### config.mk
export PLATFORM = asap7
export DESIGN_NAME = csr_port_arbiter_flat
export DESIGN_NICKNAME = d
export VERILOG_FILES = /design/src/rtl/csr_port_arbiter_pkg.sv /design/src/rtl/csr_port_arbiter_if.sv /design/src/rtl/csr_port_arbiter_lock_timer.sv /design/src/rtl/csr_port_arbiter.sv /design/src/flat_wrapper.sv
export SDC_FILE = /design/constraint.sdc
export NUM_CORES = 1
export LEC_CHECK = 0
export BUFFER_PORTS_ARGS = -buffer_cell BUFx2_ASAP7_75t_R
export CAP_MARGIN = 5
export CELL_PAD_IN_SITES_DETAIL_PLACEMENT = 1
export CELL_PAD_IN_SITES_GLOBAL_PLACEMENT = 2
export CORE_ASPECT_RATIO = 0.5
export CORE_MARGIN = 2
export CORE_UTILIZATION = 15
export CORNER = TC
export CTS_CLUSTER_DIAMETER = 30
export DETAILED_ROUTE_END_ITERATION = 16
export GPL_TIMING_DRIVEN = 0
export PLACE_DENSITY = 0.87
export REMOVE_ABC_BUFFERS = 1
export SKIP_CTS_REPAIR_TIMING = 1
export SYNTH_ARGS = -nofsm -noshare
export SYNTH_HDL_FRONTEND = slang
export SYNTH_SLANG_ARGS = --single-unit
### constraint.sdc
# times in ps, capacitances in fF
create_clock -name clk -period 420 [get_ports clk]
set_input_delay 84 -clock clk [delete_from_list [all_inputs] [get_ports clk]]
set_output_delay 84 -clock clk [all_outputs]
set_load 5 [all_outputs]
### src/rtl/csr_port_arbiter_pkg.sv
// csr_port_arbiter_pkg: shared state encoding and bus widths for the CSR port arbiter.
`default_nettype none

package csr_port_arbiter_pkg;

  localparam int CSR_ADDR_W = 12;
  localparam int CSR_DATA_W = 32;

  typedef enum logic [1:0] {
    ST_IDLE         = 2'd0,
    ST_INST_OWN     = 2'd1,
    ST_TRAP_OWN     = 2'd2,
    ST_TRAP_RELEASE = 2'd3
  } arb_state_e;

endpackage

`default_nettype wire

### src/rtl/csr_port_arbiter_if.sv
// csr_port_arbiter_if: trap-side, pipeline-side and CSR-file-side signals of the arbiter.
`default_nettype none

interface csr_port_arbiter_if;
  import csr_port_arbiter_pkg::*;

  logic                  trap_req;
  logic                  trap_write_enable;
  logic [CSR_ADDR_W-1:0] trap_address;
  logic [CSR_DATA_W-1:0] trap_write_data;
  logic                  trap_grant;
  logic [CSR_DATA_W-1:0] trap_read_data;

  logic                  inst_req;
  logic                  inst_write_enable;
  logic [CSR_ADDR_W-1:0] inst_address;
  logic [CSR_DATA_W-1:0] inst_write_data;
  logic                  inst_grant;
  logic [CSR_DATA_W-1:0] inst_read_data;
  logic                  inst_stall;

  logic                  csr_write_enable;
  logic [CSR_ADDR_W-1:0] csr_address;
  logic [CSR_DATA_W-1:0] csr_write_data;
  logic [CSR_DATA_W-1:0] csr_read_data;

  logic                  lock_timeout;

  // Requesters and the CSR file
  modport master (
    output trap_req, trap_write_enable, trap_address, trap_write_data,
    input  trap_grant, trap_read_data,
    output inst_req, inst_write_enable, inst_address, inst_write_data,
    input  inst_grant, inst_read_data, inst_stall,
    input  csr_write_enable, csr_address, csr_write_data,
    output csr_read_data,
    input  lock_timeout
  );

  // The arbiter itself
  modport slave (
    input  trap_req, trap_write_enable, trap_address, trap_write_data,
    output trap_grant, trap_read_data,
    input  inst_req, inst_write_enable, inst_address, inst_write_data,
    output inst_grant, inst_read_data, inst_stall,
    output csr_write_enable, csr_address, csr_write_data,
    input  csr_read_data,
    output lock_timeout
  );

endinterface

`default_nettype wire

### src/rtl/csr_port_arbiter_lock_timer.sv
// csr_port_arbiter_lock_timer: bounds trap ownership of the port and tracks the timeout/re-arm flags.
`default_nettype none

module csr_port_arbiter_lock_timer #(
  parameter int LOCK_TIMEOUT = 16
) (
  input  wire logic clk,
  input  wire logic rst,
  input  wire logic trap_req,
  input  wire logic enter_own,
  input  wire logic in_own,
  output logic      expire,
  output logic      lock_timeout,
  output logic      trap_armed
);

  localparam int              CNT_W    = $clog2(LOCK_TIMEOUT + 1);
  localparam logic [CNT_W-1:0] CNT_LAST = CNT_W'(LOCK_TIMEOUT - 1);
  localparam logic [CNT_W-1:0] CNT_MAX  = CNT_W'(LOCK_TIMEOUT);

  logic [CNT_W-1:0] lock_count;

  assign expire = in_own && (lock_count == CNT_LAST);

  always_ff @(posedge clk or negedge rst) begin
    if (!rst) begin
      lock_count <= '0;
    end else if (enter_own) begin
      lock_count <= '0;
    end else if (in_own && (lock_count != CNT_MAX)) begin
      lock_count <= lock_count + 1'b1;
    end
  end

  // A requester that has been forcibly evicted must drop trap_req once before it may own the port again
  always_ff @(posedge clk or negedge rst) begin
    if (!rst) begin
      lock_timeout <= 1'b0;
      trap_armed   <= 1'b1;
    end else begin
      if (expire) begin
        lock_timeout <= 1'b1;
      end
      if (!trap_req) begin
        trap_armed <= 1'b1;
      end else if (expire) begin
        trap_armed <= 1'b0;
      end
    end
  end

endmodule

`default_nettype wire

### src/rtl/csr_port_arbiter.sv
// csr_port_arbiter: shares the CSR-file port between the trap controller (priority, locked) and the pipeline.
`default_nettype none

module csr_port_arbiter
  import csr_port_arbiter_pkg::*;
#(
  parameter int LOCK_TIMEOUT = 16
) (
  input  wire logic          clk,
  input  wire logic          rst,
  csr_port_arbiter_if.slave  bus
);

  arb_state_e state;
  arb_state_e state_next;
  logic       expire;
  logic       trap_armed;
  logic       trap_wins;
  logic       enter_own;

  assign trap_wins = bus.trap_req && trap_armed;
  assign enter_own = (state_next == ST_TRAP_OWN) && (state != ST_TRAP_OWN);

  always_ff @(posedge clk or negedge rst) begin
    if (!rst) begin
      state <= ST_IDLE;
    end else begin
      state <= state_next;
    end
  end

  always_comb begin
    state_next = state;
    case (state)
      ST_IDLE: begin
        if (trap_wins)         state_next = ST_TRAP_OWN;
        else if (bus.inst_req) state_next = ST_INST_OWN;
      end
      ST_INST_OWN: begin
        state_next = trap_wins ? ST_TRAP_OWN : ST_IDLE;
      end
      ST_TRAP_OWN: begin
        if (!bus.trap_req || expire) state_next = ST_TRAP_RELEASE;
      end
      ST_TRAP_RELEASE: begin
        if (trap_wins)         state_next = ST_TRAP_OWN;
        else if (bus.inst_req) state_next = ST_INST_OWN;
        else                   state_next = ST_IDLE;
      end
      default: state_next = ST_IDLE;
    endcase
  end

  always_comb begin
    bus.trap_grant       = 1'b0;
    bus.inst_grant       = 1'b0;
    bus.trap_read_data   = '0;
    bus.inst_read_data   = '0;
    bus.csr_write_enable = 1'b0;
    bus.csr_address      = '0;
    bus.csr_write_data   = '0;
    case (state)
      ST_INST_OWN: begin
        bus.inst_grant       = 1'b1;
        bus.inst_read_data   = bus.csr_read_data;
        bus.csr_write_enable = bus.inst_write_enable;
        bus.csr_address      = bus.inst_address;
        bus.csr_write_data   = bus.inst_write_data;
      end
      ST_TRAP_OWN: begin
        bus.trap_grant       = 1'b1;
        bus.trap_read_data   = bus.csr_read_data;
        bus.csr_write_enable = bus.trap_write_enable;
        bus.csr_address      = bus.trap_address;
        bus.csr_write_data   = bus.trap_write_data;
      end
      default: ;
    endcase
  end

  // Gated by rst so the stall also drops the instant reset asserts
  assign bus.inst_stall = bus.inst_req && !bus.inst_grant && rst;

  csr_port_arbiter_lock_timer #(
    .LOCK_TIMEOUT (LOCK_TIMEOUT)
  ) u_lock_timer (
    .clk          (clk),
    .rst          (rst),
    .trap_req     (bus.trap_req),
    .enter_own    (enter_own),
    .in_own       (state == ST_TRAP_OWN),
    .expire       (expire),
    .lock_timeout (bus.lock_timeout),
    .trap_armed   (trap_armed)
  );

endmodule

`default_nettype wire

### src/flat_wrapper.sv
// flat-port wrapper written by rule: the top's interface ports become plain ports
module csr_port_arbiter_flat import csr_port_arbiter_pkg::*;
#(
  parameter int LOCK_TIMEOUT = 16
)
  (clk, rst, bus_trap_req, bus_trap_write_enable, bus_trap_address, bus_trap_write_data, bus_trap_grant, bus_trap_read_data, bus_inst_req, bus_inst_write_enable, bus_inst_address, bus_inst_write_data, bus_inst_grant, bus_inst_read_data, bus_inst_stall, bus_csr_write_enable, bus_csr_address, bus_csr_write_data, bus_csr_read_data, bus_lock_timeout);
  csr_port_arbiter_if bus_i ();
  input  wire logic clk;
  input  wire logic rst;
  input wire logic [$bits(bus_i.trap_req)-1:0] bus_trap_req;
  input wire logic [$bits(bus_i.trap_write_enable)-1:0] bus_trap_write_enable;
  input wire logic [$bits(bus_i.trap_address)-1:0] bus_trap_address;
  input wire logic [$bits(bus_i.trap_write_data)-1:0] bus_trap_write_data;
  output wire logic [$bits(bus_i.trap_grant)-1:0] bus_trap_grant;
  output wire logic [$bits(bus_i.trap_read_data)-1:0] bus_trap_read_data;
  input wire logic [$bits(bus_i.inst_req)-1:0] bus_inst_req;
  input wire logic [$bits(bus_i.inst_write_enable)-1:0] bus_inst_write_enable;
  input wire logic [$bits(bus_i.inst_address)-1:0] bus_inst_address;
  input wire logic [$bits(bus_i.inst_write_data)-1:0] bus_inst_write_data;
  output wire logic [$bits(bus_i.inst_grant)-1:0] bus_inst_grant;
  output wire logic [$bits(bus_i.inst_read_data)-1:0] bus_inst_read_data;
  output wire logic [$bits(bus_i.inst_stall)-1:0] bus_inst_stall;
  output wire logic [$bits(bus_i.csr_write_enable)-1:0] bus_csr_write_enable;
  output wire logic [$bits(bus_i.csr_address)-1:0] bus_csr_address;
  output wire logic [$bits(bus_i.csr_write_data)-1:0] bus_csr_write_data;
  input wire logic [$bits(bus_i.csr_read_data)-1:0] bus_csr_read_data;
  output wire logic [$bits(bus_i.lock_timeout)-1:0] bus_lock_timeout;
  assign bus_i.trap_req = bus_trap_req;
  assign bus_i.trap_write_enable = bus_trap_write_enable;
  assign bus_i.trap_address = bus_trap_address;
  assign bus_i.trap_write_data = bus_trap_write_data;
  assign bus_trap_grant = bus_i.trap_grant;
  assign bus_trap_read_data = bus_i.trap_read_data;
  assign bus_i.inst_req = bus_inst_req;
  assign bus_i.inst_write_enable = bus_inst_write_enable;
  assign bus_i.inst_address = bus_inst_address;
  assign bus_i.inst_write_data = bus_inst_write_data;
  assign bus_inst_grant = bus_i.inst_grant;
  assign bus_inst_read_data = bus_i.inst_read_data;
  assign bus_inst_stall = bus_i.inst_stall;
  assign bus_csr_write_enable = bus_i.csr_write_enable;
  assign bus_csr_address = bus_i.csr_address;
  assign bus_csr_write_data = bus_i.csr_write_data;
  assign bus_i.csr_read_data = bus_csr_read_data;
  assign bus_lock_timeout = bus_i.lock_timeout;
  csr_port_arbiter #(.LOCK_TIMEOUT(LOCK_TIMEOUT)) u_core (.clk(clk), .rst(rst), .bus(bus_i));
endmodule
==> results of run 1 <==
[metal layers]
layer	vias up	track usage, %
M1	1144	-
M2	1433	8.78
M3	313	10.2
M4	181	4.56
M5	0	5.98
M6	0	0
M7	-	0
[state kept, by name, indices dropped and copies added (netlist names)]
name	cells
u_core.state	2
u_core.u_lock_timer.lock_timeout	1
u_core.u_lock_timer.trap_armed	1
u_core.u_lock_timer.lock_count	5
[layout by cell type (no fill, tap or decap), types with 2 or more instances in the layout]
| cell type | count |
|---|---|
| BUFx3 | 6 |
| NAND2x1 | 2 |
| INVx1 | 5 |
| AO21x1 | 3 |
| DFFASRHQNx1 | 9 |
| OAI21x1 | 3 |
| OA211x2 | 2 |
| BUFx4 | 3 |
| BUFx2 | 239 |
| AND3x1 | 65 |
| BUFx6f | 3 |
| AO22x1 | 45 |
| TIEHIx1 | 9 |
[Yosys cell counts, drive strengths merged, types with 2 or more instances]
master / number
AND3: 65
AO21: 3
AO22: 45
BUF: 24
DFFASRHQN: 9
INV: 9
NAND2: 3
OA211: 2
OAI21: 3
[area by class of cell]
class,count,area [sq um]
inverters,9,0.627
repair buffers,248,18.4
well taps,58,1.69
tie cells,9,0.394
fillers,834,89.1
flip-flops and latches,9,3.41
multi-input cells,134,14.5
clock buffers,4,0.379
[final timing paths]
path,startpoint,end,slack [ps],cells after the start
max in group asynchronous,rst,u_core.u_lock_timer.trap_armed$_DFFE_PN1P_,354,1
min in group clk,bus_trap_req,u_core.u_lock_timer.trap_armed$_DFFE_PN1P_,51,2
worst min register to register,u_core.u_lock_timer.trap_armed$_DFFE_PN1P_,u_core.u_lock_timer.trap_armed$_DFFE_PN1P_,56,1
worst min-delay path,rst,u_core.u_lock_timer.lock_count[3]$_DFFE_PN0P_,37,1
worst max-delay path,u_core.state[1]$_DFF_PN0_,bus_csr_address[6],6,6
worst max register to register,u_core.state[1]$_DFF_PN0_,u_core.u_lock_timer.lock_count[4]$_DFFE_PN0P_,123,6
[metrics by stage]
stage / cell area (sq um) / utilization (%)
3_5_place_dp: 37.9 / 29.5
5_1_grt: 39.4 / 30.7
6_report: 39.4 / 30.7
2_1_floorplan: 18.8 / -
4_1_cts: 38.3 / 29.8
3_3_place_gp: 37.9 / 29.5
[worst max-delay path: stages (launching register included)]
cell and delay [ps]:
DFFASRHQNx1 66, BUFx6f 28, INVx5 20, NAND2x2 39, INVx8 26, AO22x1 41, BUFx2 30
[kinds of logic after synthesis]
kind of cell | count (synthesis) | synth area share, %
simple gates | 74 | 33.5
compound gates | 59 | 37.0
buf+inv | 33 | 11.9
flops | 9 | 16.7
fa+ha+maj | 1 | 0.644
other cells | 1 | 0.215
[power groups by stage]
stage / Sequential [W] / Clock [W] / Combinational, W
floorplan: 0.0000429 / 0 / 0.000105
global placement: 0.0000453 / 0 / 0.000169
detailed placement: 0.0000452 / 0 / 0.000170
CTS: 0.0000448 / 0.0000237 / 0.000170
global route: 0.0000393 / 0.0000249 / 0.000188
finish: 0.0000387 / 0.0000232 / 0.000179
==> impl_metrics.py, run 1 <==
metrics = {
    "run_status": {
        "outcome": "finished clean",
    },
    "global_route": {
        "grtUsageTotal_pct": 5.88,
        "grt_max_degree": 53,
        "grt_pass1_vias": 3002,
        "grt_pass1_wl_mm": 1.82,
        "overflow": 0,
    },
    "yosys": {
        "synth_top_area_cell": "AO22x1",
        "synth_cell_types": 29,
        "ys_seq_area_share_pct": 16.7,
        "synth_top_area_share_pct": 29.0,
        "syn_inst": 177,
        "avgSynthCellArea_sq_um": 0.115,
        "ys_warn_count": 1,
        "ys.flop_type": "DFFASRHQNx1",
        "ys_ff_latch": 9,
        "synth_area_leaders": "AO22x1 (29%), AND3x1 (28%), DFFASRHQNx1 (17%)",
        "async_flop_share_pct": 100,
        "syn_area_sq_um": 20.4,
    },
    "place": {
        "place_congestion": 0.559,
        "dp_hpwl_mm": 1.12,
        "port_buffers": 238,
        "dp_cells": 457,
        "pre_cts_ws_ps": -100,
    },
    "clocking": {
        "cts_sinks": 9,
        "cts_made_buffers": 3,
        "clock_path_buffers": 2,
        "tritoncts": "built",
        "clkTransAtPathRegs_ps": 13,
        "root_buffer": "BUFx4",
        "cts-htree-levels": 1,
        "clk_latency_ps": 46,
    },
    "power_and_ir_drop": {
        "swShare_pct": 51.3,
        "pwr-share-seq_pct": 16.1,
        "leakage_nw": 33.4,
        "ir_worst_vdd_mv": 1.28,
        "switching_power_w": 0.000123,
        "power_density_mw_per_mm2": 6110,
        "p_comb_share_pct": 74.3,
        "p_int_w": 0.000117,
        "pwr-share-clk_pct": 9.6,
        "finalPower_w": 0.000241,
    },
    "finish": {
        "drive_above_1_share_pct": 64.2,
        "area_growth_pct": 93.4,
        "nNetsFinal": 540,
        "antenna_cells": 0,
        "layout.cells.non_filler": 471,
    },
    "sta": {
        "whs_ps": 36.7,
        "setup_viol": 0,
        "slew_violations": 0,
        "min_period_over_period_pct": 98.5,
        "finalHoldViolations": 0,
        "layout_setup_ws_ps": 6.31,
        "worstMarginPinSlew_ps": 93.6,
        "finalClockSkew_ps": 1.28,
        "max_freq_mhz": 2420,
        "timing.setup.tns_ps": 0,
        "relSlewSlack_pct": 70.8,
        "period_minus_slack_ps": 414,
    },
    "run": {
        "cap_violations": 0,
    },
    "floorplan": {
        "start_util_pct": 15.9,
        "row_count": 29,
        "dieHeight_um": 12.2,
        "io_pins": 239,
        "die_width_um": 20.5,
        "dieArea_sq_um": 251,
        "core_area_sq_um": 129,
    },
    "hold_path": {
        "hold_class": "in2async",
    },
    "detailed_routing": {
        "vias_per_cell": 6.52,
        "dr_wl_m4_um": 214,
        "drt_wl_total_mm": 1.35,
        "dr.pass1.iters": 3,
        "wl_m3_um": 519,
        "highest_layer": "M5",
        "drtIter0Drc": 48,
        "postRouteAntennaNets": 0,
        "remaining_drc_errors": 0,
        "wl_m2_um": 359,
        "num_vias": 3071,
        "post_drt_wl_per_cell_um": 2.86,
    },
    "critical_path": {
        "cp-start-kind": "flip-flop",
        "worst_ep_required_time_ps": 336,
        "cp_max_fo": 52,
        "cp.arrival_ps": 330,
        "path_class": "reg2out",
        "end_kind": "primary output",
    },
}
Note: power is estimated with default switching activity, not from simulation.
==> inputs of run 2 (changes only) <==
--- a/config.mk
+++ b/config.mk
@@ -11,7 +11,7 @@
 export CELL_PAD_IN_SITES_GLOBAL_PLACEMENT = 2
 export CORE_ASPECT_RATIO = 0.5
 export CORE_MARGIN = 2
-export CORE_UTILIZATION = 15
+export CORE_UTILIZATION = 14
 export CORNER = TC
 export CTS_CLUSTER_DIAMETER = 30
 export DETAILED_ROUTE_END_ITERATION = 16
@@ -21,4 +21,6 @@
 export SKIP_CTS_REPAIR_TIMING = 1
 export SYNTH_ARGS = -nofsm -noshare
 export SYNTH_HDL_FRONTEND = slang
+export SYNTH_HIERARCHICAL = 1
+export SYNTH_MINIMUM_KEEP_SIZE = 0
 export SYNTH_SLANG_ARGS = --single-unit
==> constraint.sdc (replaced) <==
# times in ps, capacitances in fF
create_clock -name clk -period 355 [get_ports clk]
set_input_delay 71 -clock clk [delete_from_list [all_inputs] [get_ports clk]]
set_output_delay 71 -clock clk [all_outputs]
set_load 5 [all_outputs]
==> run 2 against run 1 <==
  * Total power grew to 3.1 times the previous value
  * Critical path depth is 1 higher
  * Register-to-register slack worse by 65 ps
  * Cell count is 5.5% higher
  * Core utilization is 2.7 points lower
  * Via count is 8.4% higher
  * Critical path type unchanged
==> impl_metrics.py, run 2 <==
metrics = {
    "place": {
        "place_congestion": 0.572,
        "pre_cts_ws_ps": -129,
        "port_buffers": 238,
        "placed_area_sq_um": 39.1,
        "dp_hpwl_mm": 1.22,
    },
    "critical_path": {
        "crit_top_cell": "BUFx6f",
        "cp-start-kind": "flip-flop",
        "cp_max_fo": 18,
        "ff2ff_path_depth": 7,
        "worst_path_max_delay_cell": "DFFASRHQNx1",
        "worstReg2RegStart": "u_core/state[0]$_DFF_PN0_",
        "path_class": "reg2out",
        "r2r_setup_slack_ps": 57,
        "end_kind": "primary output",
        "rr_endpoint": "u_core/state[0]$_DFF_PN0_",
        "critPathCapture": "bus_csr_write_data[23]",
        "cp-startpoint": "u_core/state[0]$_DFF_PN0_",
        "cp.arrival_ps": 282,
        "crit_chain": "BUFx6f, INVx11, NAND2x2, BUFx6f, INVx5, AO22x2, BUFx2",
        "worst_ep_required_time_ps": 284,
        "max_stage_delay_ps": 68,
    },
    "sta": {
        "min_period_over_period_pct": 99.4,
        "period_minus_slack_ps": 353,
        "layout_setup_ws_ps": 2.08,
        "slew_violations": 0,
        "max_freq_mhz": 2830,
        "timing.setup.tns_ps": 0,
        "relSlewSlack_pct": 80.8,
        "finalClockSkew_ps": 1.34,
        "setup_viol": 0,
        "worstMarginPinSlew_ps": 61.5,
        "finalHoldViolations": 0,
    },
    "finish": {
        "largest_reg_flops": 5,
        "top_regs": "u_core/u_lock_timer/lock_count: 5 flops, u_core/state: 2 flops",
        "area_growth_pct": 93.6,
        "final_area_sq_um": 42.6,
        "drive_above_1_share_pct": 73.9,
        "final_cell_mix": "BUFx2 (220), AND3x1 (68), AO22x2 (39)",
        "final_core_util_pct": 27.9,
        "largest_register": "u_core/u_lock_timer/lock_count",
        "nNetsFinal": 560,
        "layout_commonest_cell": "BUFx2",
        "antenna_cells": 0,
    },
    "power_and_ir_drop": {
        "pwr-share-seq_pct": 6.0,
        "p_int_w": 0.000320,
        "ir_worst_vdd_mv": 2.07,
        "p_comb_share_pct": 90.0,
        "swShare_pct": 57.0,
        "leakage_nw": 39.4,
        "pwr-share-clk_pct": 4.0,
        "switching_power_w": 0.000423,
        "power_density_mw_per_mm2": 17400,
        "finalPower_w": 0.000743,
    },
    "yosys": {
        "avgSynthCellArea_sq_um": 0.119,
        "synth_top_area_share_pct": 27.0,
        "synth_compound_area_share_pct": 36.2,
        "synth-simple-area-share_pct": 33.6,
        "syn_inst": 185,
        "synth_comb_area_leader": "compound AO/OA/AOI/OAI gates",
        "synth_cell_types": 30,
        "synth_xor_area_share_pct": 0,
        "synth_top_area_cell": "AND3x1",
        "yosysMostFrequentCell": "AND3x1",
        "ys_ff_latch": 9,
        "synth_commonest_cells": "AND3x1 (68), AO22x2 (39), BUFx2 (14), INVx1 (10), DFFASRHQNx1 (9)",
        "synthAdderAreaFrac_pct": 0,
        "async_flop_share_pct": 100,
        "ys_warn_count": 34,
        "ys_seq_area_share_pct": 15.5,
        "synth_area_leaders": "AND3x1 (27%), AO22x2 (26%), DFFASRHQNx1 (15%)",
        "ys.flop_type": "DFFASRHQNx1",
        "syn_area_sq_um": 22.0,
    },
    "detailed_routing": {
        "num_vias": 3329,
        "drtIter0Drc": 44,
        "wl_m3_um": 634,
        "dr_wl_m4_um": 143,
        "vias_per_cell": 6.70,
        "drt_wl_total_mm": 1.51,
        "post_drt_wl_per_cell_um": 3.03,
        "wl_m2_um": 391,
        "dr.pass1.iters": 3,
        "postRouteAntennaNets": 0,
        "remaining_drc_errors": 0,
    },
    "clocking": {
        "cts_sinks": 9,
        "cts-htree-levels": 1,
        "clock_path_buffers": 2,
        "clk_latency_ps": 47,
        "tritoncts": "built",
        "cts_made_buffers": 3,
        "clkTransAtPathRegs_ps": 15,
        "root_buffer": "BUFx4",
    },
    "run": {
        "cap_violations": 0,
    },
    "floorplan": {
        "dieHeight_um": 12.9,
        "io_pins": 239,
        "row_count": 32,
        "core_area_sq_um": 153,
        "die_width_um": 21.7,
        "start_util_pct": 14.4,
        "dieArea_sq_um": 280,
    },
    "global_route": {
        "grtUsageTotal_pct": 5.64,
        "grt_max_degree": 56,
        "grt_pass1_vias": 3152,
        "grt_pass1_wl_mm": 1.94,
        "overflow": 0,
    },
    "hold_path": {
        "hold_class": "in2async",
    },
    "run_status": {
        "outcome": "finished clean",
    },
}
==> run 2: cell count changes after synthesis, sizes merged, moves of 2 or more <==
| cell | change |
|---|---|
| OR3 | +2 |
| OA21 | +2 |
| OAI21 | -2 |
| AND3 | +3 |
| INV | +5 |
==> run 2: power groups by stage <==
stage	sequential, W	combinational [W]	clock (W)
floorplan	0.0000653	0.000385	0
global placement	0.0000718	0.000570	0
detailed placement	0.0000717	0.000570	0
CTS	0.0000711	0.000571	0.0000288
global route	0.0000452	0.000693	0.0000304
finish	0.0000446	0.000669	0.0000294
==> run 2: area by class of cell <==
cell class	instances	area (sq um)
inverters	14	0.933
repair buffers	252	19.4
well taps	64	1.87
flip-flops and latches	9	3.41
clock buffers	4	0.379
multi-input cells	140	15.8
tie cells	9	0.394
repair inverters	5	0.394
fillers	912	110
==> run 2: logic make-up (layout without fill, tap and decap cells) <==
logic type	count (synthesis)	count (layout)
AND/OR/NAND/NOR	80	83
flip-flops	9	9
other	2	9
AO/OA/AOI/OAI	57	57
buffers and inverters	37	275
==> run 2: worst min path at each step <==
stage | startpoint | end | slack [ps] | depth (start not counted)
after global placement | u_core/u_lock_timer/trap_armed$_DFFE_PN1P_ | u_core/u_lock_timer/trap_armed$_DFFE_PN1P_ | 57 | 1
final | rst | u_core/u_lock_timer/lock_count[2]$_DFFE_PN0P_ | 22 | 1
after CTS | rst | u_core/u_lock_timer/lock_count[2]$_DFFE_PN0P_ | 24 | 1
after global routing | rst | u_core/u_lock_timer/lock_count[2]$_DFFE_PN0P_ | 22 | 1
after floorplan | rst | u_core/u_lock_timer/trap_armed$_DFFE_PN1P_ | 44 | 0
after detailed placement | u_core/u_lock_timer/trap_armed$_DFFE_PN1P_ | u_core/u_lock_timer/trap_armed$_DFFE_PN1P_ | 58 | 1
==> run 2: per-stage QoR <==
stage / hold slack (ps) / cells
floorplan: 44.3 / 169
global placement: 56.8 / 471
detailed placement: 57.9 / 471
CTS: 23.7 / 475
global route: 22.2 / 497
finish: 22.0 / 497
==> run 2: worst max-delay path: cells and delay by family (launching register included) <==
kind / cells / cell delay, ps
buffers and inverters: 5 / 102
flip-flops: 1 / 68
AO/OA/AOI/OAI: 1 / 27
AND/OR/NAND/NOR: 1 / 26
==> run 2: metal layers <==
metal	vias to the layer above	global-route usage (%)	part of all wire, %
M1	1189	-	-
M2	1600	7.76	26
M3	304	10.2	42
M4	236	3.09	9.5
M5	0	7.50	22
M6	0	0	0
M7	-	0	0
==> inputs of run 3 (changes only) <==
--- a/config.mk
+++ b/config.mk
@@ -17,8 +17,8 @@
 export DETAILED_ROUTE_END_ITERATION = 16
 export GPL_TIMING_DRIVEN = 0
 export PLACE_DENSITY = 0.87
-export REMOVE_ABC_BUFFERS = 1
 export SKIP_CTS_REPAIR_TIMING = 1
+export SKIP_LAST_GASP = 1
 export SYNTH_ARGS = -nofsm -noshare
 export SYNTH_HDL_FRONTEND = slang
 export SYNTH_HIERARCHICAL = 1
==> run 3 against run 2 <==
  * Count of clock-buffer cells in the layout did not move
  * Largest power group unchanged
  * Largest cell class unchanged
  * Critical endpoint is now bus_csr_write_data[9]
  * Highest routed layer unchanged
  * Sequential power fell by 3%
  * Non-clock buffer count rose by 11
==> impl_metrics.py, run 3 (same netlist as run 2, synthesis figures left out) <==
metrics = {
    "hold_path": {
        "hold_class": "in2async",
    },
    "floorplan": {
        "start_util_pct": 14.4,
        "die_width_um": 21.7,
        "dieHeight_um": 12.9,
        "core_area_sq_um": 153,
        "row_count": 32,
        "io_pins": 239,
        "dieArea_sq_um": 280,
    },
    "finish": {
        "nFillCells": 922,
        "nNetsFinal": 563,
        "largest_reg_flops": 5,
        "largest_register": "u_core/u_lock_timer/lock_count",
        "final_cell_mix": "BUFx2 (252), AND3x1 (68), AO22x2 (39)",
        "area_growth_pct": 91.3,
        "layout.cells.non_filler": 500,
        "antenna_cells": 0,
        "drive_above_1_share_pct": 74.1,
        "layout_commonest_cell": "BUFx2",
        "top_regs": "u_core/u_lock_timer/lock_count: 5 flops, u_core/state: 2 flops",
    },
    "clocking": {
        "tritoncts": "built",
        "clk_latency_ps": 47,
        "root_buffer": "BUFx4",
        "cts-htree-levels": 1,
        "cts_sinks": 9,
        "clkTransAtPathRegs_ps": 14,
        "clock_path_buffers": 2,
        "cts_made_buffers": 3,
    },
    "place": {
        "pre_cts_ws_ps": 38.0,
        "port_buffers": 238,
        "dp_cells": 494,
        "dp_hpwl_mm": 1.31,
        "place_congestion": 0.588,
    },
    "sta": {
        "max_freq_mhz": 2920,
        "setup_viol": 0,
        "worstMarginPinSlew_ps": 60.8,
        "finalHoldViolations": 0,
        "finalClockSkew_ps": 1.46,
        "rsz0062_at_grt": "false",
        "whs_ps": 22.9,
        "layout_setup_ws_ps": 13.0,
        "period_minus_slack_ps": 342,
        "min_period_over_period_pct": 96.3,
        "slew_violations": 0,
        "relSlewSlack_pct": 81.0,
    },
    "critical_path": {
        "max_stage_delay_ps": 54,
        "cp_max_fo": 10,
        "r2r_setup_slack_ps": 50,
        "ff2ff_path_depth": 9,
        "path_class": "reg2out",
        "end_kind": "primary output",
        "worst_ep_required_time_ps": 284,
        "rr_endpoint": "u_core/state[0]$_DFF_PN0_",
        "worst_path_max_delay_cell": "DFFASRHQNx1",
        "cp-start-kind": "flip-flop",
        "cp.arrival_ps": 271,
        "worstReg2RegStart": "u_core/state[1]$_DFF_PN0_",
        "crit_chain": "BUFx3, INVx4, NAND2x2, INVx3, BUFx3, AO22x2, BUFx2",
        "crit_top_cell": "BUFx3",
    },
    "power_and_ir_drop": {
        "power_density_mw_per_mm2": 17300,
        "ir_worst_vdd_mv": 2.29,
        "leakage_nw": 37.7,
    },
    "global_route": {
        "grt_pass1_vias": 3357,
        "grt_max_degree": 12,
        "grt_pass1_wl_mm": 2.00,
        "overflow": 0,
        "grtUsageTotal_pct": 5.80,
    },
    "detailed_routing": {
        "dr.pass1.iters": 4,
        "dr_wl_m4_um": 95,
        "drtIter0Drc": 39,
        "postRouteAntennaNets": 0,
        "drt_wl_total_mm": 1.45,
        "post_drt_wl_per_cell_um": 2.90,
        "num_vias": 3334,
        "wl_m3_um": 585,
        "remaining_drc_errors": 0,
        "vias_per_cell": 6.67,
        "wl_m2_um": 368,
    },
    "run_status": {
        "outcome": "finished clean",
    },
    "run": {
        "cap_violations": 0,
    },
}
[run 3: cell types whose count changed in the layout (fill, tap and decap cells not counted), sizes merged]
cell / previous run / this run
BUF: 256 / 267
INV: 19 / 14
AND2: 4 / 1
[run 3: area by class of cell]
cell class              count  area (sq um)  area share, %
repair buffers            240          17.5           41.6
multi-input cells         137          15.4           36.5
flip-flops and latches      9          3.41           8.10
plain buffers              23          2.43           5.78
well taps                  64          1.87           4.43
inverters                  14         0.744           1.77
tie cells                   9         0.394          0.935
clock buffers               4         0.379          0.900
[run 3: critical path: cells and delay by family, from the launching register on]
kind / cells / cell delay, ps
AOI/OAI and AO/OA: 1 / 32
and+or+nand+nor: 1 / 17
DFF: 1 / 54
buffers and inverters: 5 / 115
[run 3: worst max path at each step]
stage | start | end | slack, ps | cells after the start
6_report | u_core/state[0]$_DFF_PN0_ | bus_csr_write_data[9] | 13 | 7
5_1_grt | u_core/state[0]$_DFF_PN0_ | bus_csr_write_data[9] | 3 | 7
4_1_cts | u_core/state[0]$_DFF_PN0_ | bus_csr_write_data[25] | -15 | 6
3_5_place_dp | u_core/state[0]$_DFF_PN0_ | bus_csr_write_data[25] | 38 | 6
3_3_place_gp | u_core/state[0]$_DFF_PN0_ | bus_csr_write_data[25] | 40 | 6
2_1_floorplan | u_core/state[0]$_DFF_PN0_ | u_core/state[0]$_DFF_PN0_ | 57 | 7
[run 3: report_power, final]
| group | total, W | internal, W | leakage, nW | switching [W] |
|---|---|---|---|---|
| combinational | 0.000655 | 0.000263 | 35.8 | 0.000392 |
| clock | 0.0000288 | 0.0000179 | 0.426 | 0.0000109 |
| sequential | 0.0000432 | 0.0000357 | 1.48 | 0.00000747 |
| total | 0.000727 | 0.000316 | 37.7 | 0.000410 |
[run 3: metal layers]
layer  vias up  GRT usage [%]  share of wire [%]
M1        1192              -                  -
M2        1538           8.24                 25
M3         312           10.7                 40
M4         292           1.82                6.6
M5           0           8.63                 27
M6           0              0                  0
M7           -              0                  0
[run 3: through the flow]
step | setup TNS [ps] | area (sq um) | util (%) | power [W]
floorplan | 0 | 22.3 | - | 0.000507
global placement | 0 | 41.5 | 27.2 | 0.000699
detailed placement | 0 | 41.5 | 27.2 | 0.000700
CTS | -236 | 41.9 | 27.5 | 0.000730
global route | 0 | 42.1 | 27.6 | 0.000754
finish | 0 | 42.1 | 27.6 | 0.000727
